`config.mk`:
```
export PLATFORM = asap7
export DESIGN_NAME = unidade_controle
export DESIGN_NICKNAME = d
export VERILOG_FILES = /design/src/rtl/unidade_controle.sv
export SDC_FILE = /design/constraint.sdc
export NUM_CORES = 1
export LEC_CHECK = 0
export BUFFER_PORTS_ARGS = -buffer_cell BUFx3_ASAP7_75t_R
export CAP_MARGIN = 40
export CORE_ASPECT_RATIO = 0.9
export CORE_UTILIZATION = 49
export CORNER = BC
export CTS_CLUSTER_DIAMETER = 25
export DETAILED_ROUTE_END_ITERATION = 16
export MAX_ROUTING_LAYER = M5
export PLACE_DENSITY = 0.68
export REMOVE_ABC_BUFFERS = 1
export SETUP_SLACK_MARGIN = 40.0
export SYNTH_ARGS = -nofsm -noshare
export SYNTH_HDL_FRONTEND = slang
export SYNTH_SLANG_ARGS = --single-unit
export TNS_END_PERCENT = 10
```
`constraint.sdc`:
```
# times in ps, capacitances in fF
create_clock -name clock -period 721 [get_ports clock]
set_input_delay 72.1 -clock clock [delete_from_list [all_inputs] [get_ports clock]]
set_output_delay 72.1 -clock clock [all_outputs]
set_load 0.5 [all_outputs]
```
`src/rtl/unidade_controle.sv`:
```
// Stack-machine control unit: fetch/decode/execute/write-back FSM driving an
// external ALU and a synchronous instruction ROM, with an internal 8-deep stack.
module unidade_controle (
    input  logic        clock,
    input  logic        reset,
    output logic [7:0]  pc,
    input  logic [15:0] instrucao,
    output logic [4:0]  alu_op,
    output logic [15:0] alu_a,
    output logic [15:0] alu_b,
    input  logic [31:0] alu_res,
    input  logic        alu_flag,
    output logic [15:0] topo,
    output logic [3:0]  sp,
    output logic        halt,
    output logic        erro
);

    typedef enum logic [2:0] {
        BUSCA, DECODIFICA, EXECUTA, ESCREVE, PARADO, ERRO
    } state_t;

    typedef enum logic [4:0] {
        OP_NOP   = 5'b00000, OP_PUSH  = 5'b00010, OP_POP   = 5'b00011,
        OP_ADD   = 5'b00100, OP_SUB   = 5'b00101, OP_MUL   = 5'b00110,
        OP_DIV   = 5'b00111, OP_AND   = 5'b01000, OP_NAND  = 5'b01001,
        OP_OR    = 5'b01010, OP_XOR   = 5'b01011, OP_CMP   = 5'b01100,
        OP_NOT   = 5'b01101, OP_GOTO  = 5'b01110, OP_IF_EQ = 5'b01111,
        OP_IF_GT = 5'b10000, OP_IF_LT = 5'b10001, OP_IF_GE = 5'b10010,
        OP_IF_LE = 5'b10011, OP_HALT  = 5'b11111
    } opcode_t;

    function automatic logic is_binary(input logic [4:0] op);
        return (op >= OP_ADD) && (op <= OP_CMP);
    endfunction

    function automatic logic is_branch(input logic [4:0] op);
        return (op >= OP_IF_EQ) && (op <= OP_IF_LE);
    endfunction

    state_t      state;
    logic [15:0] stack [8];
    logic [4:0]  op_q;
    logic [7:0]  target_q;
    logic [15:0] res_q;
    logic        flag_q;

    logic [4:0]  op_in;
    logic [3:0]  need;
    logic        legal;
    logic [2:0]  idx_top;
    logic [2:0]  idx_sec;
    logic        unused_res_hi;

    assign unused_res_hi = ^alu_res[31:16];

    always_comb begin
        op_in   = instrucao[15:11];
        idx_top = 3'(sp - 4'd1);
        idx_sec = 3'(sp - 4'd2);
        legal   = 1'b1;
        need    = 4'd0;
        case (op_in)
            OP_NOP, OP_PUSH, OP_GOTO, OP_HALT: need = 4'd0;
            OP_POP, OP_NOT, OP_IF_EQ, OP_IF_GT,
            OP_IF_LT, OP_IF_GE, OP_IF_LE:      need = 4'd1;
            OP_ADD, OP_SUB, OP_MUL, OP_DIV, OP_AND,
            OP_NAND, OP_OR, OP_XOR, OP_CMP:    need = 4'd2;
            default:                           legal = 1'b0;
        endcase
    end

    // ALU operands are registered on the DECODIFICA->EXECUTA edge so they are
    // valid for exactly the EXECUTA cycle; the ALU result is captured there too.
    always_ff @(posedge clock) begin
        if (reset) begin
            state    <= BUSCA;
            pc       <= '0;
            sp       <= '0;
            topo     <= '0;
            halt     <= 1'b0;
            erro     <= 1'b0;
            alu_op   <= '0;
            alu_a    <= '0;
            alu_b    <= '0;
            op_q     <= '0;
            target_q <= '0;
            res_q    <= '0;
            flag_q   <= 1'b0;
        end else begin
            case (state)
                BUSCA: state <= DECODIFICA;
                DECODIFICA: begin
                    op_q     <= op_in;
                    target_q <= instrucao[7:0];
                    if (!legal || need > sp || (op_in == OP_PUSH && sp == 4'd8)) begin
                        state <= ERRO;
                        erro  <= 1'b1;
                    end else if (op_in == OP_HALT) begin
                        state <= PARADO;
                        halt  <= 1'b1;
                    end else begin
                        state  <= EXECUTA;
                        alu_op <= op_in;
                        alu_a  <= '0;
                        alu_b  <= '0;
                        if (op_in == OP_PUSH)
                            alu_a <= {5'b0, instrucao[10:0]};
                        else if (op_in == OP_NOT || is_branch(op_in))
                            alu_a <= topo;
                        else if (is_binary(op_in)) begin
                            alu_a <= stack[idx_sec];
                            alu_b <= topo;
                        end
                    end
                end
                EXECUTA: begin
                    res_q  <= alu_res[15:0];
                    flag_q <= alu_flag;
                    alu_op <= '0;
                    alu_a  <= '0;
                    alu_b  <= '0;
                    state  <= ESCREVE;
                end
                ESCREVE: begin
                    state <= BUSCA;
                    if (op_q == OP_GOTO || (is_branch(op_q) && flag_q))
                        pc <= target_q;
                    else
                        pc <= pc + 8'd1;
                    if (is_binary(op_q)) begin
                        stack[idx_sec] <= res_q;
                        sp             <= sp - 4'd1;
                        topo           <= res_q;
                    end else if (op_q == OP_NOT) begin
                        stack[idx_top] <= res_q;
                        topo           <= res_q;
                    end else if (op_q == OP_PUSH) begin
                        stack[sp[2:0]] <= res_q;
                        sp             <= sp + 4'd1;
                        topo           <= res_q;
                    end else if (op_q == OP_POP || is_branch(op_q)) begin
                        sp   <= sp - 4'd1;
                        topo <= (sp >= 4'd2) ? stack[idx_sec] : '0;
                    end
                end
                PARADO: state <= PARADO;
                ERRO:   state <= ERRO;
                default: state <= ERRO;
            endcase
        end
    end

endmodule

```
==> metrics, run 1 <==
outcome completed; synthesized cell area 172 sq um; mean post-synth cell area 0.134 sq um; Seq/Total Area, Yosys 38.7%; Post-Place Cells about 1,400; Final Cell Area ~180 sq um; global-route wire length before repair 5580 um; IO Port Bufs 101; Clock Path Buffers 3; final net count 1,340; HPWL Detailed 2330 um; CP max-delay cell NAND2x2; CTS Buf Count 27; max cap viols 0; final hold violation count 0; synth top area cells DFFHQNx1 (39%), AOI21x1 (9.2%), NAND2x1 (6.1%); Leakage 128 nW; Root Driver BUFx4; clock share of power 32.3%; CP Launch Type flip-flop; Reg power frac 49.7%; Worst Skew just over 5 ps; family with the most delay on the worst path simple AND/OR/NAND/NOR gates; critical path type flip-flop to flip-flop; Clock Latency Late Sink 73 ps; Max IR drop VDD 0.00185 V; Total Wirelength 3650 um; post-CTS sizing 0; Hold-fix buffers, CTS 0; Initial DRC Count ~290; commonest cells in the synthesized netlist DFFHQNx1 (228), AOI21x1 (135), NAND2x1 (120), INVx1 (93), BUFx2 (92); vias between 10,000 and 15,000; Net Sw Frac 27.0%; gr usage total 13.0%; vias in the first global route 10,200; WP data required 789 ps; non-filler cells, final 1,432; post-route ant nets 0; TritonCTS clock tree built; Setup Viol. Count Final 0; Worst Hold Class input port to flip-flop; vias per cell 8.14; Slew HR 47.3%; Async SR Flop Fraction 0%; Yosys top cell by area DFFHQNx1; most numerous cell in the Yosys netlist DFFHQNx1; ANT cells 0; slowest cell delay on critical path 82 ps; RD Place Congestion 0.595; Power Density 6170 nW/um^2; Reg clk slew, reported paths between 10 and 15 ps; Core ar. 345 sq um; post-route setup TNS 0 ps; area grow syn2layout 5.51%; combinational group share of total power 17.9%; maximum number of pins on one net before global-route repair approximately 70; Crit. End Element flip-flop; switching power total 0.303 mW; die area 429 sq um; Syn Inst Count 1,278; Overflow after GRT 0; Primary FF master, synth DFFHQNx1; H-tree Lvls 1; Crit Path Max Fanout 68; WL/cell approximately 2.5 um; IO Count about 120; arrival time worst endpoint 469 ps; Fmax 2.49 GHz; Die Y 19.8 um; clock sink count 228; Tcrit/Tclk final 55.7%; Post-Place Cell Area 175 sq um; filler cell count between 1,500 and 2,000; Post-CTS Setup Bufs 0; Int Power 0.816 mW; Initial Utilization 49.8%; critical path, cell by cell INVx1 -> AND2x4 -> AO21x1 -> OR3x4 -> NAND2x2 -> AOI21x1; share of cells above drive strength 1 between 30% and 40%; post-synth cell types 47; RSZ-0062 raised after global routing false; Synth top area share roughly two fifths; Residual DRC 0; Yosys warnings 1; DIE WIDTH between 20 and 25 um; Tmin final ~400 ps; fin. max-slew vios 0; FF+latch count, synth 228; measured slew at the worst slew-check pin 169 ps; Bufs and invs on worst path 1; drt first pass iters 4; Core Rows 65
==> registers in the layout (all words and copies together), names as in the netlist, 3 cells and up <==
| signal | count |
|---|---|
| alu_a | 16 |
| res_q | 16 |
| pc | 8 |
| op_q | 5 |
| sp | 4 |
| alu_op | 5 |
| stack | 128 |
| alu_b | 16 |
| state | 3 |
| target_q | 8 |
| topo | 16 |
==> placed cells by master (no fill, tap or decap), drive strengths merged, types with 2 or more instances in the layout <==
cell type,instances
AND3,78
OR4,31
NOR2,18
DFFHQN,228
OAI21,34
NAND2,125
NOR3,2
AO211,3
XNOR2,6
AO21,31
OA21,79
AND5,4
AO32,4
INV,97
AND4,29
AOI22,14
OA31,2
AND2,20
NAND3,2
AOI211,20
OA211,75
AOI21,135
OAI22,25
OR3,49
BUF,158
AO33,11
OR2,18
==> worst register-to-register path: stages, from the launching register on <==
cell and delay [ps]:
DFFHQNx1 73, INVx1 50, AND2x4 40, AO21x1 27, OR3x4 61, NAND2x2 124, AOI21x1 23
==> power groups by stage <==
stage,registers [mW],clock network [mW],logic (mW)
6_report,0.556,0.362,0.201
5_1_grt,0.557,0.380,0.209
4_1_cts,0.556,0.365,0.200
3_5_place_dp,0.571,0,0.200
3_3_place_gp,0.571,0,0.196
2_1_floorplan,0.569,0,0.157
==> area by class of cell <==
type                       count  area, sq um  share of cell area, %
inverter                      96         4.24                   2.34
tap                          130         3.79                   2.09
clock buffer                  41         5.79                   3.20
clock inverter                 1       0.0729                 0.0402
sequential                   228         66.5                   36.7
multi-input combinational    819         88.8                   49.0
timing repair buffer         117         12.0                   6.62
==> worst paths after layout <==
path         slack (ps)         start  cells after the start           end
max                 320         sp[1]                      6  stack[0][11]
min                  18   alu_res[10]                      2     res_q[10]
max reg2reg         320         sp[1]                      6  stack[0][11]
min reg2reg          35  stack[7][13]                      1  stack[7][13]
==> through the flow <==
step / setup slack (ps) / total power [mW] / utilization (%) / hold slack, ps
2_1_floorplan: 179 / 0.725 / - / 34.0
4_1_cts: 343 / 1.12 / 52.5 / 15.2
5_1_grt: 318 / 1.15 / 52.5 / 13.1
3_5_place_dp: 339 / 0.771 / 50.8 / 35.2
6_report: 320 / 1.12 / 52.5 / 17.9
3_3_place_gp: 293 / 0.767 / 50.0 / 34.9
==> cell families after synthesis <==
| family | Yosys count | share of synthesized area, % |
|---|---|---|
| flip-flops | 228 | 38.7 |
| AND/OR/NAND/NOR | 376 | 20.7 |
| XOR/XNOR | 6 | 0.561 |
| AO/OA/AOI/OAI | 437 | 30.5 |
| buffers and inverters | 231 | 9.57 |
==> layer usage <==
metal	part of all wire (%)	wire [um]	track usage, %	vias to the layer above
M1	-	-	-	4522
M2	44	1620	26.5	6465
M3	46	1670	18.8	584
M4	7.6	276	1.51	82
M5	2.2	79	1.64	0
M6	0	0	-	0
M7	0	0	-	-
Note: power is estimated with default switching activity, not from simulation.
==> inputs of run 2 (changes only) <==
clock period = 396 ps   (was 721 ps; I/O delays follow)
==> run 2 against run 1 <==
Effect of this change: total power increased by 91%; worst hold slack got worse by 11 ps; clock-buffer cell count increased by 6; setup slack got worse by 240 ps.
==> metrics, run 2 (synthesized netlist as in run 1, its figures left out) <==
outcome completed; vias per cell 8.02 (-1.4%); post-route ant nets 0 (unchanged); clock share of power 34.9% (+2.6 points); Residual DRC 0 (unchanged); Design Power 2.14 mW (+91%); area grow syn2layout 8.47%; Seq. cell area 66.5 sq um (unchanged); Crit Path Max Fanout 37 (-46%); Clock Path Buffers 3 (unchanged); Post-Place Cells 1,399 (+0.65%); HPWL Detailed 2400 um (+2.7%); measured slew at the worst slew-check pin 143 ps (-26.1 ps); Slew HR 55.4% (+8.2 points); most frequent cells in the layout DFFHQNx1 (227), AOI21x1 (135), NAND2x1 (120), BUFx3 (120), INVx1 (93); fin. max-slew vios 0 (unchanged); Worst Skew 6.52 ps (+1.36 ps); M2 track demand over resource 27.2% (+0.64 points); M3 Resource Use GR 19.7% (+0.92 points); final hold violation count 0 (unchanged); Final Cell Area 186 sq um (+2.8%); busiest layer in global routing M2; die area 429 sq um (unchanged); Tmin final 321 ps (-80.8 ps); global-route wire length before repair 5820 um (+4.3%); Setup Viol. Count Final 0 (unchanged); switching power total 0.570 mW (+88%); IO Count 118 (unchanged); Core Rows 65 (unchanged); Crit. End Element flip-flop; maximum number of pins on one net before global-route repair 49 (-29%); most common cell after layout, fill and taps aside DFFHQNx1; WL/cell 2.48 um (-2.8%); Initial DRC Count 267 (-6.3%); max reg flops 128 (unchanged); Reg power frac 47.4% (-2.3 points); IO Port Bufs 101 (unchanged); drt first pass iters 4 (unchanged); WP data required 453 ps (-336 ps); Core ar. 345 sq um (unchanged); Net Sw Frac 26.7% (-0.37 points); Tcrit/Tclk final 80.9% (+25 points); ANT cells 0 (unchanged); Die Y 19.8 um (unchanged); CP Launch Type flip-flop; RSZ-0062 raised after global routing false; TritonCTS clock tree built; Clock Latency Late Sink 74 ps (+2 ps); Power Density 11,500 nW/um^2 (+86%); Reg clk slew, reported paths 12 ps (about the same); H-tree Lvls 1 (unchanged); Root Driver BUFx4; max cap viols 0 (unchanged); share of cells above drive strength 1 34.2% (+3.7 points); combinational group share of total power 17.7% (-0.2 points); critical path type flip-flop to flip-flop; RD Place Congestion 0.600 (+0.86%); grt M4 use 1.79% (+0.28 points); clock sink count 228 (unchanged); Initial Utilization 49.8% (unchanged); Fmax 3.12 GHz (+25%); DIE WIDTH 21.7 um (unchanged); CTS Buf Count 27 (unchanged); Max IR drop VDD 0.00375 V (+100%); Total Wirelength 3730 um (+2.2%); vias in the first global route 10,800 (+5.8%); pre-CTS worst setup slack 84.1 ps (-255 ps); Leakage 131 nW (+1.7%); Reg with most FFs stack; Post-Place Cell Area 175 sq um (-0.15%); Overflow after GRT 0 (unchanged); non-filler cells, final 1,506 (+5.2%); vias 12,100 (+3.7%); filler cell count 1,773 (+1.4%); Multi-input gate area 88.8 sq um (unchanged); slack of the critical path 75.5 ps (-244 ps); arrival time worst endpoint 378 ps (-91 ps); Int Power 1.57 mW (+92%); Worst Hold Class input port to flip-flop; final net count 1,407 (+5.0%); post-CTS sizing 0 (unchanged); Post-CTS Setup Bufs 0 (unchanged); gr usage total 13.5% (+0.50 points)
==> run 2: cell types whose count changed in the layout (fill, tap and decap cells not counted), sizes merged <==
cell / delta
INV: +1
BUF: +73
==> run 2: per-layer routing <==
layer / part of all wire, % / vias to the layer above / wire (um)
M1: - / 4663 / -
M2: 43 / 6681 / 1600
M3: 46 / 651 / 1720
M4: 8.8 / 85 / 328
M5: 2.3 / 0 / 86
M6: 0 / 0 / 0
M7: 0 / - / 0
==> run 2: repair_timing <==
| item | CTS | global route |
|---|---|---|
| setup endpoints to repair | 0 | 0 |
| hold endpoints to repair | 46 | 0 |
| hold buffers | 58 | 0 |
==> run 2: through the flow <==
step,util [%],hold WS (ps),setup TNS (ps)
after floorplan,-,34.0,-15320
after detailed placement,50.7,35.2,0
final,54.0,6.61,0
after global placement,50.5,34.8,0
after CTS,54.0,2.49,0
after global routing,54.0,2.01,0
==> run 2: layout make-up <==
type                       instances  area share (%)
tap                              130            2.04
inverter                          96            2.28
sequential                       228            35.7
clock inverter                     2          0.0783
clock buffer                      47            3.66
multi-input combinational        819            47.7
timing repair buffer             184            8.57
==> run 2: worst paths after layout <==
check,startpoint,end,slack (ps),cells past startpoint
worst min-delay path,instrucao[8],alu_a[8],7,5
worst min register to register,stack[7][14],stack[7][14],35,1
worst max register to register,sp[2],stack[6][9],75,7
worst max-delay path,sp[2],stack[6][9],75,7
==> run 2: worst max-delay path, stage by stage (launching register included) <==
cell	delay, ps
DFFHQNx1	65
INVx2	28
AND2x6	34
AO21x1	26
OR3x4	59
BUFx3	44
OA21x2	26
AOI21x1	9
==> run 2: power by group through the flow <==
stage                     Clock (mW)  Combinational, mW  Sequential, mW
final                          0.746              0.377            1.01
after global routing           0.778              0.394            1.01
after CTS                      0.751              0.375            1.01
after detailed placement           0              0.361            1.04
after global placement             0              0.358            1.04
after floorplan                    0              0.285            1.04
==> inputs of run 3 (changes only) <==
clock period = 310 ps   (was 396 ps; I/O delays follow)
==> run 3 against run 2 <==
Effect of this change: wire length grew 1.1%; clock skew up 1.2 ps; setup slack worse by 32 ps; global-route usage about the same; non-clock buffer count is 65 higher; sequential share of layout area is 0.90 points lower; total power increased by 25%; critical path type is now flip-flop to primary output; critical endpoint is now sp[0]; largest power group unchanged.
==> metrics, run 3 (synthesized netlist as in run 1, its figures left out) <==
critical path capture point sp[0]; area grow syn2layout 11.4%; measured slew at the worst slew-check pin 122 ps (-20.4 ps); gr usage total 13.5% (+0.036 points); share of cells above drive strength 1 37.3% (+3.1 points); vias in the first global route 10,800 (+0.43%); r2r endpoint stack[1][15]; family with the most delay on the worst path buffers and inverters; Power Density 14,000 nW/um^2 (+22%); die area 429 sq um (unchanged); slowest cell delay on critical path 61 ps (-4 ps); most frequent cells in the layout DFFHQNx1 (223), BUFx3 (141), AOI21x1 (135), NAND2x1 (120), BUFx2 (98); R2R depth 7 (unchanged); CP Launch Type flip-flop; most common cell after layout, fill and taps aside DFFHQNx1; arrival time worst endpoint 235 ps (-142 ps); Overflow after GRT 0 (unchanged); Clock Latency Late Sink 75 ps (about the same); fin. max-slew vios 0 (unchanged); WL/cell 2.41 um (-2.7%); WP depth 3 (-4); Fmax 3.76 GHz; max reg flops 128 (unchanged); CTS Buf Count 27 (unchanged); Max IR drop VDD 0.00415 V (+10%); Core ar. 345 sq um (unchanged); filler cell count 1,766 (-0.39%); RR Startpoint op_q[3]; ANT cells 0 (unchanged); CP max-delay cell DFFHQNx2; TritonCTS clock tree built; Slew HR 61.8% (+6.4 points); outcome completed; Tmin final ~270 ps; Setup Viol. Count Final 0 (unchanged); HPWL Detailed 2450 um (+2.2%); Residual DRC 0 (unchanged); Leakage 137 nW (+4.8%); Total Wirelength 3770 um (+1.1%); Tcrit/Tclk final 85.9%; Reg clk slew, reported paths 12 ps (about the same); Initial Utilization 49.8% (unchanged); Initial DRC Count 201 (-25%); RD Place Congestion 0.615 (+2.4%); drt first pass iters 4 (unchanged); Design Power 2.68 mW (+25%); DIE WIDTH 21.7 um (unchanged); IO Count 118 (unchanged); max cap viols 0 (unchanged); post-route setup TNS 0 ps (unchanged); critical path type flip-flop to primary output; Worst Skew 7.74 ps (+1.22 ps); r2r setup slk 44 ps (-31 ps); Clock Path Buffers 3 (unchanged); Core Rows 65 (unchanged); Bufs and invs on worst path 3 (+1); maximum number of pins on one net before global-route repair 49 (unchanged); Die Y 19.8 um (unchanged); Crit Path Max Fanout 27 (-27%); final net count 1,472 (+4.6%); Hold Slack 4.73 ps (-1.88 ps); vias 12,300 (+2.0%); slack of the critical path 43.8 ps (-31.7 ps); H-tree Lvls 1 (unchanged); Reg with most FFs stack; pre-CTS worst setup slack 22.9 ps (-61.3 ps); Worst Hold Class input port to flip-flop; post-route ant nets 0 (unchanged); crit path from sp[0]; critical path, cell by cell INVx3 -> BUFx6f -> BUFx3; clock sink count 228 (unchanged); final hold violation count 0 (unchanged); WP data required 279 ps (-174 ps); global-route wire length before repair 5850 um (+0.36%); Crit. End Element primary output; vias per cell 7.88 (-1.8%); RSZ-0062 raised after global routing true; IO Port Bufs 101 (unchanged); Root Driver BUFx4
==> run 3: per-stage QoR <==
stage                     area, sq um  utilization (%)  instances
after floorplan                   159                -       1143
after global placement            176             50.9       1411
after detailed placement          176             51.0       1412
after CTS                         190             55.1       1552
after global routing              191             55.4       1565
final                             191             55.4       1565
==> run 3: routing by layer <==
metal / global-route usage, % / routed length, um
M2: 27.5 / 1630
M3: 19.6 / 1720
M4: 1.80 / 346
M5: 1.53 / 79
M6: - / 0
M7: - / 0
==> run 3: cell type report <==
class / instances / area, sq um / area share, %
tap: 130 / 3.79 / 1.98
timing repair buffer: 249 / 21.7 / 11.3
sequential: 228 / 66.6 / 34.8
inverter: 96 / 4.26 / 2.23
multi-input combinational: 819 / 88.8 / 46.4
clock inverter: 2 / 0.146 / 0.0762
clock buffer: 41 / 6.02 / 3.15
==> run 3: power breakdown <==
group / switching [mW] / leakage [nW] / internal [mW] / total [mW]
registers: 0.0662 / 32.5 / 1.22 / 1.29
logic: 0.258 / 99.1 / 0.248 / 0.506
clock network: 0.396 / 5.13 / 0.483 / 0.880
==> run 3: worst min-delay path by stage <==
stage | startpoint | endpoint | slack (ps) | cells past startpoint
6_report | instrucao[1] | alu_a[1] | 5 | 5
5_1_grt | instrucao[1] | alu_a[1] | 0.2 | 5
4_1_cts | instrucao[4] | target_q[4] | 0.02 | 4
3_5_place_dp | stack[7][14] | stack[7][14] | 35 | 1
3_3_place_gp | stack[7][13] | stack[7][13] | 35 | 1
2_1_floorplan | reset | state[2] | 26 | 1
==> run 3: what timing repair did <==
action	4_1_cts	5_1_grt
gates resized for setup	6	3
setup buffers	11	9
endpoints found under the hold margin	46	4
gates cloned	0	0
pin swaps	5	1
hold buffers	86	4
setup endpoints to repair	110	107
==> run 3: worst reg2reg max path, delay by kind of cell, from the launching register on <==
| family | cells | stage delay, ps |
|---|---|---|
| buf+inv | 1 | 18 |
| simple gates | 4 | 132 |
| compound gates | 2 | 43 |
| flops | 1 | 56 |
